### src/rtl/key_debouncer_if.sv
// Key conditioning bus: raw pins in, debounced level and edge strobes out.
// master = pin/board side and consumer, slave = the debouncer itself.
interface key_debouncer_if #(
   parameter int KEY_W = 4
);
   logic [KEY_W-1:0] key_i;
   logic [KEY_W-1:0] key_o;
   logic [KEY_W-1:0] key_press_o;
   logic [KEY_W-1:0] key_release_o;

   modport master (
      output key_i,
      input  key_o,
      input  key_press_o,
      input  key_release_o
   );

   modport slave (
      input  key_i,
      output key_o,
      output key_press_o,
      output key_release_o
   );
endinterface

### src/rtl/key_debouncer.sv
// Per-key 2-FF synchroniser followed by a saturating-window debounce counter,
// producing a clean pressed level plus registered one-cycle press/release strobes.
module key_debouncer #(
   parameter int KEY_W           = 4,
   parameter int DEBOUNCE_CYCLES = 500000,
   parameter int ACTIVE_LOW      = 1
) (
   input  logic            clk50m_i,
   input  logic            rst_n_i,
   key_debouncer_if.slave  key_if
);

   localparam int CNT_W = $clog2(DEBOUNCE_CYCLES);
   localparam logic [CNT_W-1:0] CNT_MAX = CNT_W'(DEBOUNCE_CYCLES - 1);
   // Sync flops idle at the released pin level so reset never looks like a press.
   localparam logic [KEY_W-1:0] SYNC_INIT = (ACTIVE_LOW != 0) ? {KEY_W{1'b1}} : {KEY_W{1'b0}};

   logic [KEY_W-1:0] s1_q, s1_d;
   logic [KEY_W-1:0] s2_q, s2_d;
   logic [KEY_W-1:0] key_q, key_d;
   logic [KEY_W-1:0] press_q, press_d;
   logic [KEY_W-1:0] release_q, release_d;
   logic [CNT_W-1:0] cnt_q [KEY_W];
   logic [CNT_W-1:0] cnt_d [KEY_W];
   logic [KEY_W-1:0] norm;

   always_comb begin
      s1_d      = key_if.key_i;
      s2_d      = s1_q;
      norm      = (ACTIVE_LOW != 0) ? ~s2_q : s2_q;
      key_d     = key_q;
      press_d   = '0;
      release_d = '0;
      for (int i = 0; i < KEY_W; i++) begin
         cnt_d[i] = cnt_q[i];
         if (norm[i] == key_q[i]) begin
            cnt_d[i] = '0;
         end else if (cnt_q[i] == CNT_MAX) begin
            key_d[i]     = norm[i];
            cnt_d[i]     = '0;
            press_d[i]   = norm[i];
            release_d[i] = ~norm[i];
         end else begin
            cnt_d[i] = cnt_q[i] + CNT_W'(1);
         end
      end
   end

   always_ff @(posedge clk50m_i or negedge rst_n_i) begin
      if (!rst_n_i) begin
         s1_q      <= SYNC_INIT;
         s2_q      <= SYNC_INIT;
         key_q     <= '0;
         press_q   <= '0;
         release_q <= '0;
         for (int i = 0; i < KEY_W; i++) begin
            cnt_q[i] <= '0;
         end
      end else begin
         s1_q      <= s1_d;
         s2_q      <= s2_d;
         key_q     <= key_d;
         press_q   <= press_d;
         release_q <= release_d;
         for (int i = 0; i < KEY_W; i++) begin
            cnt_q[i] <= cnt_d[i];
         end
      end
   end

   assign key_if.key_o         = key_q;
   assign key_if.key_press_o   = press_q;
   assign key_if.key_release_o = release_q;

endmodule
### src/flat_wrapper.sv
// flat-port wrapper written by rule: the top's interface ports become plain ports
module key_debouncer_flat 
#(
   parameter int KEY_W           = 4,
   parameter int DEBOUNCE_CYCLES = 500000,
   parameter int ACTIVE_LOW      = 1
)
  (clk50m_i, rst_n_i, key_if_key_i, key_if_key_o, key_if_key_press_o, key_if_key_release_o);
  key_debouncer_if #(.KEY_W(KEY_W)) key_if_i ();
  input  logic clk50m_i;
  input  logic rst_n_i;
  input wire logic [$bits(key_if_i.key_i)-1:0] key_if_key_i;
  output wire logic [$bits(key_if_i.key_o)-1:0] key_if_key_o;
  output wire logic [$bits(key_if_i.key_press_o)-1:0] key_if_key_press_o;
  output wire logic [$bits(key_if_i.key_release_o)-1:0] key_if_key_release_o;
  assign key_if_i.key_i = key_if_key_i;
  assign key_if_key_o = key_if_i.key_o;
  assign key_if_key_press_o = key_if_i.key_press_o;
  assign key_if_key_release_o = key_if_i.key_release_o;
  key_debouncer #(.KEY_W(KEY_W), .DEBOUNCE_CYCLES(DEBOUNCE_CYCLES), .ACTIVE_LOW(ACTIVE_LOW)) u_core (.clk50m_i(clk50m_i), .rst_n_i(rst_n_i), .key_if(key_if_i));
endmodule
### config.mk
export PLATFORM = ihp-sg13g2
export DESIGN_NAME = key_debouncer_flat
export DESIGN_NICKNAME = d
export VERILOG_FILES = /design/src/rtl/key_debouncer_if.sv /design/src/rtl/key_debouncer.sv /design/src/flat_wrapper.sv
export SDC_FILE = /design/constraint.sdc
export NUM_CORES = 1
export LEC_CHECK = 0
export ABC_AREA = 1
export BUFFER_PORTS_ARGS = -buffer_cell sg13g2_buf_2
export CAP_MARGIN = 20
export CORE_MARGIN = 22
export CORE_UTILIZATION = 60
export CTS_BUF_LIST = sg13g2_buf_4
export DETAILED_ROUTE_END_ITERATION = 7
export PLACE_DENSITY = 0.82
export SETUP_SLACK_MARGIN = 0.02
export SLEW_MARGIN = 20
export SYNTH_ARGS = -nofsm -noshare
export SYNTH_HDL_FRONTEND = slang
export SYNTH_SLANG_ARGS = --single-unit
### constraint.sdc
create_clock -name clk50m_i -period 1.9 [get_ports clk50m_i]
set_input_delay 0.095 -clock clk50m_i [delete_from_list [all_inputs] [get_ports clk50m_i]]
set_output_delay 0.095 -clock clk50m_i [all_outputs]
set_load 0.1 [all_outputs]
==> results of run 1 <==
synthesized netlist by cell type (all sizes together):
cell,n,share of area [%]
nand2,26,2.8
nand2b,6,0.71
nor4,7,1.0
a21oi,7,0.83
and2,1,0.12
nor2,98,9.3
nor3,82,11
nand4,17,2.4
dfrbpq,96,62
and3,4,0.67
xnor2,4,0.76
nor2b,15,2.1
o21ai,1,0.12
inv,71,5.1
buf,4,0.38
nand3,9,1.1
cell families (layout without fill, tap and decap cells):
group	Yosys count	in the layout	share of synthesized area, %
simple gates	265	265	31.21
flops	96	96	61.61
buf+inv	75	137	5.467
compound gates	8	8	0.9508
xor+xnor	4	4	0.7606
where the power goes:
part	internal, mW	switching (mW)	total (mW)
clock	0.326	0.397	0.723
sequential	2.74	0.0112	2.76
combinational	0.0255	0.0529	0.0784
stage by stage:
| stage | setup TNS [ns] | instance area, sq um | util, % | setup slack, ns |
|---|---|---|---|---|
| after floorplan | 0 | 7633 | - | 0.4577 |
| after global placement | 0 | 7907 | 64.22 | 0.2669 |
| after detailed placement | 0 | 7907 | 64.22 | 0.1637 |
| after CTS | 0 | 8219 | 66.76 | 0.1499 |
| after global routing | -0.01722 | 8286 | 67.30 | -0.008823 |
| final | 0 | 8286 | 67.30 | 0.1865 |
sequential cells by signal, summed over array words and instances, names as in the netlist:
signal and count:
u_core.key_if.key_release_o 4, u_core.s1_q 4, u_core.s2_q 4, u_core.cnt_q 76
u_core.key_if.key_o 4, u_core.key_if.key_press_o 4
final cells by class:
cell class,instances,area share (%)
multi-input combinational,277,30.33
timing repair buffer,49,5.255
sequential,96,56.75
inverter,71,4.686
clock buffer,17,2.978
layer usage:
layer	part of all wire (%)	track usage, %	vias up
Metal1	-	-	1655
Metal2	56	16.34	1353
Metal3	41	9.235	54
Metal4	2.7	0	0
Metal5	0	0	-
repair_timing:
item | CTS | global route
hold buffers | 4 | 1
endpoints found under the setup margin | 0 | 8
setup buffers | 0 | 7
hold endpoints to repair | 4 | 2
worst max path at each step:
stage,startpoint,end,slack (ns)
CTS,u_core.cnt_q[0]$_DFF_PN0_,u_core.cnt_q[16]$_DFF_PN0_,0.15
detailed placement,u_core.cnt_q[19]$_DFF_PN0_,u_core.cnt_q[37]$_DFF_PN0_,0.16
finish,u_core.cnt_q[19]$_DFF_PN0_,u_core.cnt_q[37]$_DFF_PN0_,0.19
floorplan,u_core.cnt_q[19]$_DFF_PN0_,u_core.cnt_q[35]$_DFF_PN0_,0.46
global route,u_core.cnt_q[19]$_DFF_PN0_,u_core.cnt_q[37]$_DFF_PN0_,-0.009
global placement,u_core.cnt_q[0]$_DFF_PN0_,u_core.cnt_q[17]$_DFF_PN0_,0.27
critical path, stage by stage, from the launching register on:
cell             delay (ns)
sg13g2_dfrbpq_1        0.21
sg13g2_nand2_2         0.07
sg13g2_nor2b_2         0.09
sg13g2_nand2_2         0.07
sg13g2_nor2b_2         0.09
sg13g2_nand4_1         0.19
sg13g2_nor3_2          0.17
sg13g2_nand4_1         0.22
sg13g2_nor3_2          0.22
sg13g2_nand2_2         0.10
sg13g2_nor2b_2         0.07
sg13g2_nor2_1          0.04
sg13g2_nor2_1          0.05
==> reports/results.env, run 1 <==
DETAILROUTE.WIRELENGTH.METAL3_UM=4306
NUM_ANTENNA_CELLS=0
WL_METAL4_UM=277
METAL2WIRELENGTH_UM=5848
SYNTHESIS.AREA_SQ_UM=7633
DETAILEDPLACEMENTHPWL_UM=7885
FINAL_CELL_MIX='sg13g2_nor2_1, sg13g2_dfrbpq_1, sg13g2_inv_1, sg13g2_nor3_1, sg13g2_buf_1'
CORE_REGION_AREA_SQ_UM=12310
GRT_ANTENNA_BEFORE_REPAIR=0
H-TREE-DEPTH=4
YS.WARNINGS.COUNT=1
END_KIND='flop'
POWER.DENSITY_CELL_AREA_nW_PER_UM2=429.3
DETAIL_ROUTED_NET_LENGTH_PER_STANDARD_CELL_UM=20.45
WORST_SLEW_PIN_SLEW_NS=0.2732
WORST_HOLD_PATH_TYPE='flop to flop'
SETUP_VIOLATIONS=0
RESIZED_GATES_AFTER_CTS=0
FIN_NETS=518
CTS-ROOT-BUF='sg13g2_buf_4'
POST-ROUTE-PERIOD-UTIL_PCT=90.18
SEQUENTIAL_CELL_AREA_SQ_UM=4703
NUMPLACEDINSTANCES=481
MULTI_INPUT_AREA_SQ_UM=2513
STDCELL_COUNT=510
YOSYSUNIQUECELLTYPES=20
ROW_COUNT=29
VDD_DROP_MAX_mV=5.630
FINAL.MIN_CLOCK_PERIOD_NS=1.714
TOTALPOWERFINAL_mW=3.557
GRT_FIRST_PASS_WIRELENGTH_UM=17500
DETAIL_ROUTE.WIRELENGTH_UM=10430
DIE_AREA_SQ_UM=24580
TRITONCTS='built'
SYN_AVG_CELL_AREA_SQ_UM=17.04
POST-ROUTE-DRC-COUNT=0
GRT_PASS1_VIAS=3085
SYNTH_FP_NETS=454
TAP-CELL-COUNT=0
SKEW_NS=0.004969
FLOORPLAN.INITIALDENSITY_PCT=62.00
SYNTHCELLS=448
UNREPAIRED_SETUP_ENDPOINTS_AFTER_GLOBAL_ROUTING='true'
SETUP.WORST_PATH.CLASS='flop to flop'
TIMING.REG2REG.WORST_PATH_DEPTH=12
DIE-HEIGHT_UM=156.8
WORST_SLEW_SLACK_AS_A_FRACTION_OF_ITS_LIMIT_PCT=89.11
AREA_DELTA_SYNTH_FINAL_PCT=8.557
VIA_PER_INST=6.004
MAX-CAP-VIOLATIONS=0
CLKTRANSATPATHREGS_NS=0.05
VIAS=3062
CRITICAL_PATH.MAX_FANOUT=5
RUN_STATUS='finished, violations left'
FINAL_LAYOUT_SIZE_SUFFIX_GT1_SHARE_PCT=12.35
MIN_TO='u_core.s2_q[0]$_DFF_PN1_'
HOLDPATHSTAGES=0
GRT_REMAINING_OVERFLOW=0
TRITONCTS_NUM_SINKS=96
LAYOUT.CELLS.MOST_COMMON='sg13g2_nor2_1'
CTS_MADE_BUFFERS=17
FIRST_ITER_VIOLATIONS=107
FLOORPLAN.IO_PINS=18
DIE_W_UM=156.8
REGTOREGSETUPSLACK_NS=0.19
CLK_LATENCY_NS=0.29
FINALWEIGHTEDCONGESTION=0.4813
MAX_FREQ_MHz=583.6
P_LEAK_nW=291.1
NUMBER_OF_FILLERS_IN_THE_FINAL_LAYOUT=571
CRITICAL_PATH.REG2REG.STARTPOINT='u_core.cnt_q[19]$_DFF_PN0_'
GLOBAL_ROUTING_USAGE_SUMMED_ACROSS_ALL_ROUTING_LAYERS_PCT=6.175
WORSTPATHARRIVAL_NS=1.88
MAX-CLOCK-PATH-BUFFERS=2
BEGINNING_OF_THE_WORST_HOLD_PATH='u_core.s1_q[0]$_DFF_PN1_'
DRT_FIRST_PASS_ITERS=4
CRIT_PATH_START_KIND='flop'
PIN_COUNT_OF_THE_BIGGEST_NET_ENTERING_GLOBAL_ROUTING=17
VIOLATED_CHECKS='fanout limit'
YS_SEQ_AREA_SHARE_PCT=61.61
HOLD_SLACK_NS=0.1968
MAX_FANOUT_VIOLATION_COUNT=1
FINAL_HOLD_VIOL_COUNT=0
TIMING.RR.END='u_core.cnt_q[37]$_DFF_PN0_'
MAXSLEWVIOLCOUNT=0
PLACEMENT.IO_BUFFERS=17
POSTSYNTHREGISTERBITS=96
ANTENNA_LEFT=0
CRIT_REQUIRED_NS=2.07
Power figures use the tool's default switching activity.
==> run 2: changes to the inputs <==
==> constraint.sdc (replaced) <==
create_clock -name clk50m_i -period 1.9 [get_ports clk50m_i]
set_input_delay 0.285 -clock clk50m_i [delete_from_list [all_inputs] [get_ports clk50m_i]]
set_output_delay 0.285 -clock clk50m_i [all_outputs]
set_load 0.1 [all_outputs]
==> run 2 against run 1 <==
  * Critical path type unchanged
  * The run still ends with fanout limit unresolved
  * Largest cell class unchanged
  * First-iteration DRC count increased by 46%
  * Utilization shrank 0.99 points
  * Wire length shrank 3.6%
  * Cell count decreased by 2.0%
==> reports/results.env, run 2 (same netlist as run 1, synthesis figures left out) <==
SHARE_CLK_OF_TOTAL_POWER_PCT=20.5  # +0.2 points
FLOORPLAN.INITIALDENSITY_PCT=62.00  # unchanged
POST-ROUTE-PERIOD-UTIL_PCT=91.03  # +0.84 points
VIA_PER_INST=6.122  # +2.0%
CLK_LATENCY_NS=0.29  # about the same
DETAIL_ROUTE.WIRELENGTH_UM=10060  # -3.6%
CTS_MADE_BUFFERS=17  # unchanged
GRT_FIRST_PASS_WIRELENGTH_UM=16880  # -3.5%
DRT_FIRST_PASS_ITERS=5  # +1
P_LEAK_nW=301.4  # +3.6%
FINAL_LAYOUT_SIZE_SUFFIX_GT1_SHARE_PCT=12.20  # -0.15 points
DIE_AREA_SQ_UM=24580  # unchanged
ANTENNA_LEFT=0  # unchanged
TOTALPOWERFINAL_mW=3.555  # about the same
VDD_DROP_MAX_mV=3.877  # -31%
ROW_COUNT=29  # unchanged
UNREPAIRED_SETUP_ENDPOINTS_AFTER_GLOBAL_ROUTING='false'
GR-USAGE-METAL3_PCT=8.932  # -0.30 points
STDCELL_COUNT=500  # -2.0%
FIRST_ITER_VIOLATIONS=156  # +46%
GRT.METAL4_USAGE_PCT=0  # unchanged
TOP_REG_BY_FLOPS='u_core.cnt_q'
CRITICAL_PATH.MAX_STAGE_DELAY_NS=0.23  # about the same
POWER.DENSITY_CELL_AREA_nW_PER_UM2=435.4  # +1.4%
DIE_W_UM=156.8  # unchanged
FLOORPLAN.IO_PINS=18  # unchanged
P_INT_mW=3.090  # -0.19%
LAYOUT.CELLS.MOST_COMMON='sg13g2_nor2_1'
CRITICAL_PATH.MAX_FANOUT=5  # unchanged
GLOBAL_ROUTING_USAGE_SUMMED_ACROSS_ALL_ROUTING_LAYERS_PCT=5.969  # -0.21 points
FINAL_CELL_MIX='sg13g2_nor2_1, sg13g2_dfrbpq_1, sg13g2_inv_1, sg13g2_nor3_1, sg13g2_buf_1'
CTS-ROOT-BUF='sg13g2_buf_4'
WORST_SLEW_PIN_SLEW_NS=0.2905  # +0.01734 ns
PATH_CELLS='nand3_1, nor3_2, nand4_1, nor3_2, nand4_1, nor3_2, nand3_1, nand2_1, a21oi_1'
NUMPLACEDINSTANCES=482  # +0.21%
VIAS=3061  # -0.033%
MAXSLEWVIOLCOUNT=0  # unchanged
CRIT_TOP_CELL='sg13g2_nor3_2'
FINAL_DESIGN_AREA_NO_FILL_SQ_UM=8165  # -1.5%
WORSTPATHARRIVAL_NS=1.89  # about the same
SETUP.WORST_PATH.CLASS='flop to flop'
NUM_ANTENNA_CELLS=0  # unchanged
SETUP_VIOLATIONS=0  # unchanged
AREA_DELTA_SYNTH_FINAL_PCT=6.965
DIE-HEIGHT_UM=156.8  # unchanged
PWR-SHARE-SEQ_PCT=77.5  # about the same
SWITCHING_SHARE_PCT=13.07  # +0.11 points
MAX-CLOCK-PATH-BUFFERS=2  # unchanged
SETUP_TOTAL_NEGATIVE_SLACK_NS=0  # unchanged
GRT_ANTENNA_BEFORE_REPAIR=0  # unchanged
RUN_STATUS='finished, violations left'
VIOLATED_CHECKS='fanout limit'
GRT-BUSIEST-LAYER='Metal2'
WORST_SLEW_SLACK_AS_A_FRACTION_OF_ITS_LIMIT_PCT=88.41  # -0.69 points
DETAILEDPLACEMENTHPWL_UM=7583  # -3.8%
MAX_FREQ_MHz=578.2  # -0.93%
RESIZED_GATES_AFTER_CTS=0  # unchanged
CRITICAL-PATH-TOP-DELAY-FAMILY='simple AND/OR/NAND/NOR gates'
FINALWEIGHTEDCONGESTION=0.4861  # +1.0%
H-TREE-DEPTH=4  # unchanged
GRT_REMAINING_OVERFLOW=0  # unchanged
END_KIND='flop'
PLACEMENT.IO_BUFFERS=17  # unchanged
COMB_POWER_SHARE_PCT=2.0  # -0.2 points
NUMBER_OF_FILLERS_IN_THE_FINAL_LAYOUT=561  # -1.8%
NET-SWITCHING-POWER_mW=0.4646  # +0.79%
CORE_REGION_AREA_SQ_UM=12310  # unchanged
CRIT_REQUIRED_NS=2.06  # about the same
GR_METAL2_DEMAND_RESOURCE_PCT=15.79  # -0.55 points
WORSTPATHBUFFERINVERTERCOUNT=0  # unchanged
TRITONCTS='built'
TAP-CELL-COUNT=0  # unchanged
MAX-CAP-VIOLATIONS=0  # unchanged
FINAL_HOLD_VIOL_COUNT=0  # unchanged
CRIT_PATH_START_KIND='flop'
DETAIL_ROUTED_NET_LENGTH_PER_STANDARD_CELL_UM=20.12  # -1.6%
LARGEST_REGISTER_FFS=76  # unchanged
CLKTRANSATPATHREGS_NS=0.05  # about the same
SEQUENTIAL_CELL_AREA_SQ_UM=4703  # unchanged
MAX_FANOUT_VIOLATION_COUNT=1  # unchanged
PLACEMENT.CELL_AREA_SQ_UM=7911  # about the same
WORST_HOLD_PATH_TYPE='input pin to flop'
FINAL.MIN_CLOCK_PERIOD_NS=1.730  # +0.01605 ns
SKEW_NS=0.006355  # +0.001386 ns
GRT_PASS1_VIAS=3012  # -2.4%
CP_SLOWEST_CELL='sg13g2_nand4_1'
POST-ROUTE-DRC-COUNT=0  # unchanged
PIN_COUNT_OF_THE_BIGGEST_NET_ENTERING_GLOBAL_ROUTING=17  # unchanged
FIN_NETS=508  # -1.9%
MULTI_INPUT_AREA_SQ_UM=2513  # unchanged
TRITONCTS_NUM_SINKS=96  # unchanged
## run 2: cell types whose count changed in the layout (fill, tap and decap cells not counted)
cell / previous run / this run
sg13g2_buf_1: 25 / 22
sg13g2_buf_2: 19 / 17
sg13g2_dlygate4sd3_1: 5 / 0
## run 2: final cells by class
class,instances,area share (%)
Clock buffer,17,3.022
Inverter,71,4.756
Multi-Input combinational cell,277,30.78
Sequential cell,96,57.60
Timing Repair Buffer,39,3.844
## run 2: final timing paths
kind                                           start                            endpoint  slack, ns  cells past startpoint
hold reg to reg             u_core.s1_q[1]$_DFF_PN1_            u_core.s2_q[1]$_DFF_PN1_       0.20                      0
min in group asynchronous                    rst_n_i  u_core.key_if.key_o[0]$_DFFE_PN0P_       0.23                      1
hold / removal                       key_if_key_i[1]            u_core.s1_q[1]$_DFF_PN1_        0.1                      2
setup / recovery           u_core.cnt_q[0]$_DFF_PN0_          u_core.cnt_q[18]$_DFF_PN0_       0.17                      9
setup reg to reg           u_core.cnt_q[0]$_DFF_PN0_          u_core.cnt_q[18]$_DFF_PN0_       0.17                      9
max in group asynchronous                    rst_n_i            u_core.s2_q[0]$_DFF_PN1_       1.13                      3
## run 2: power by group through the flow
stage / clock network, mW / registers [mW] / logic, mW
detailed placement: 0 / 2.79 / 0.0718
global route: 0.818 / 2.75 / 0.0797
floorplan: 0 / 2.79 / 0.0275
global placement: 0 / 2.79 / 0.0695
finish: 0.729 / 2.75 / 0.0710
CTS: 0.752 / 2.75 / 0.0723
## run 2: metal layers
metal | up-vias | wire (um)
Metal4 | 0 | 287
Metal3 | 66 | 4359
Metal2 | 1363 | 5413
Metal1 | 1632 | -
Metal5 | - | 0
## run 2: worst reg2reg max path: cells and delay by family (launching register included)
kind             cells  stage delay [ns]
AO/OA/AOI/OAI        1             0.06
flip-flops           1             0.22
AND/OR/NAND/NOR      8             1.32
## run 2: timing repair
item | in CTS | in global routing
setup buffers | 0 | 1
setup endpoints to repair | 0 | 3
hold buffers | 0 | 0
## run 2: metrics by stage
step / utilization [%] / worst slack, ns / hold WS [ns]
after floorplan: - / 0.4577 / 0.1836
after detailed placement: 64.25 / 0.2065 / 0.1842
after global placement: 64.25 / 0.2691 / 0.1840
after CTS: 66.25 / 0.1926 / 0.08243
after global routing: 66.31 / 0.03391 / 0.05302
final: 66.31 / 0.1704 / 0.09918
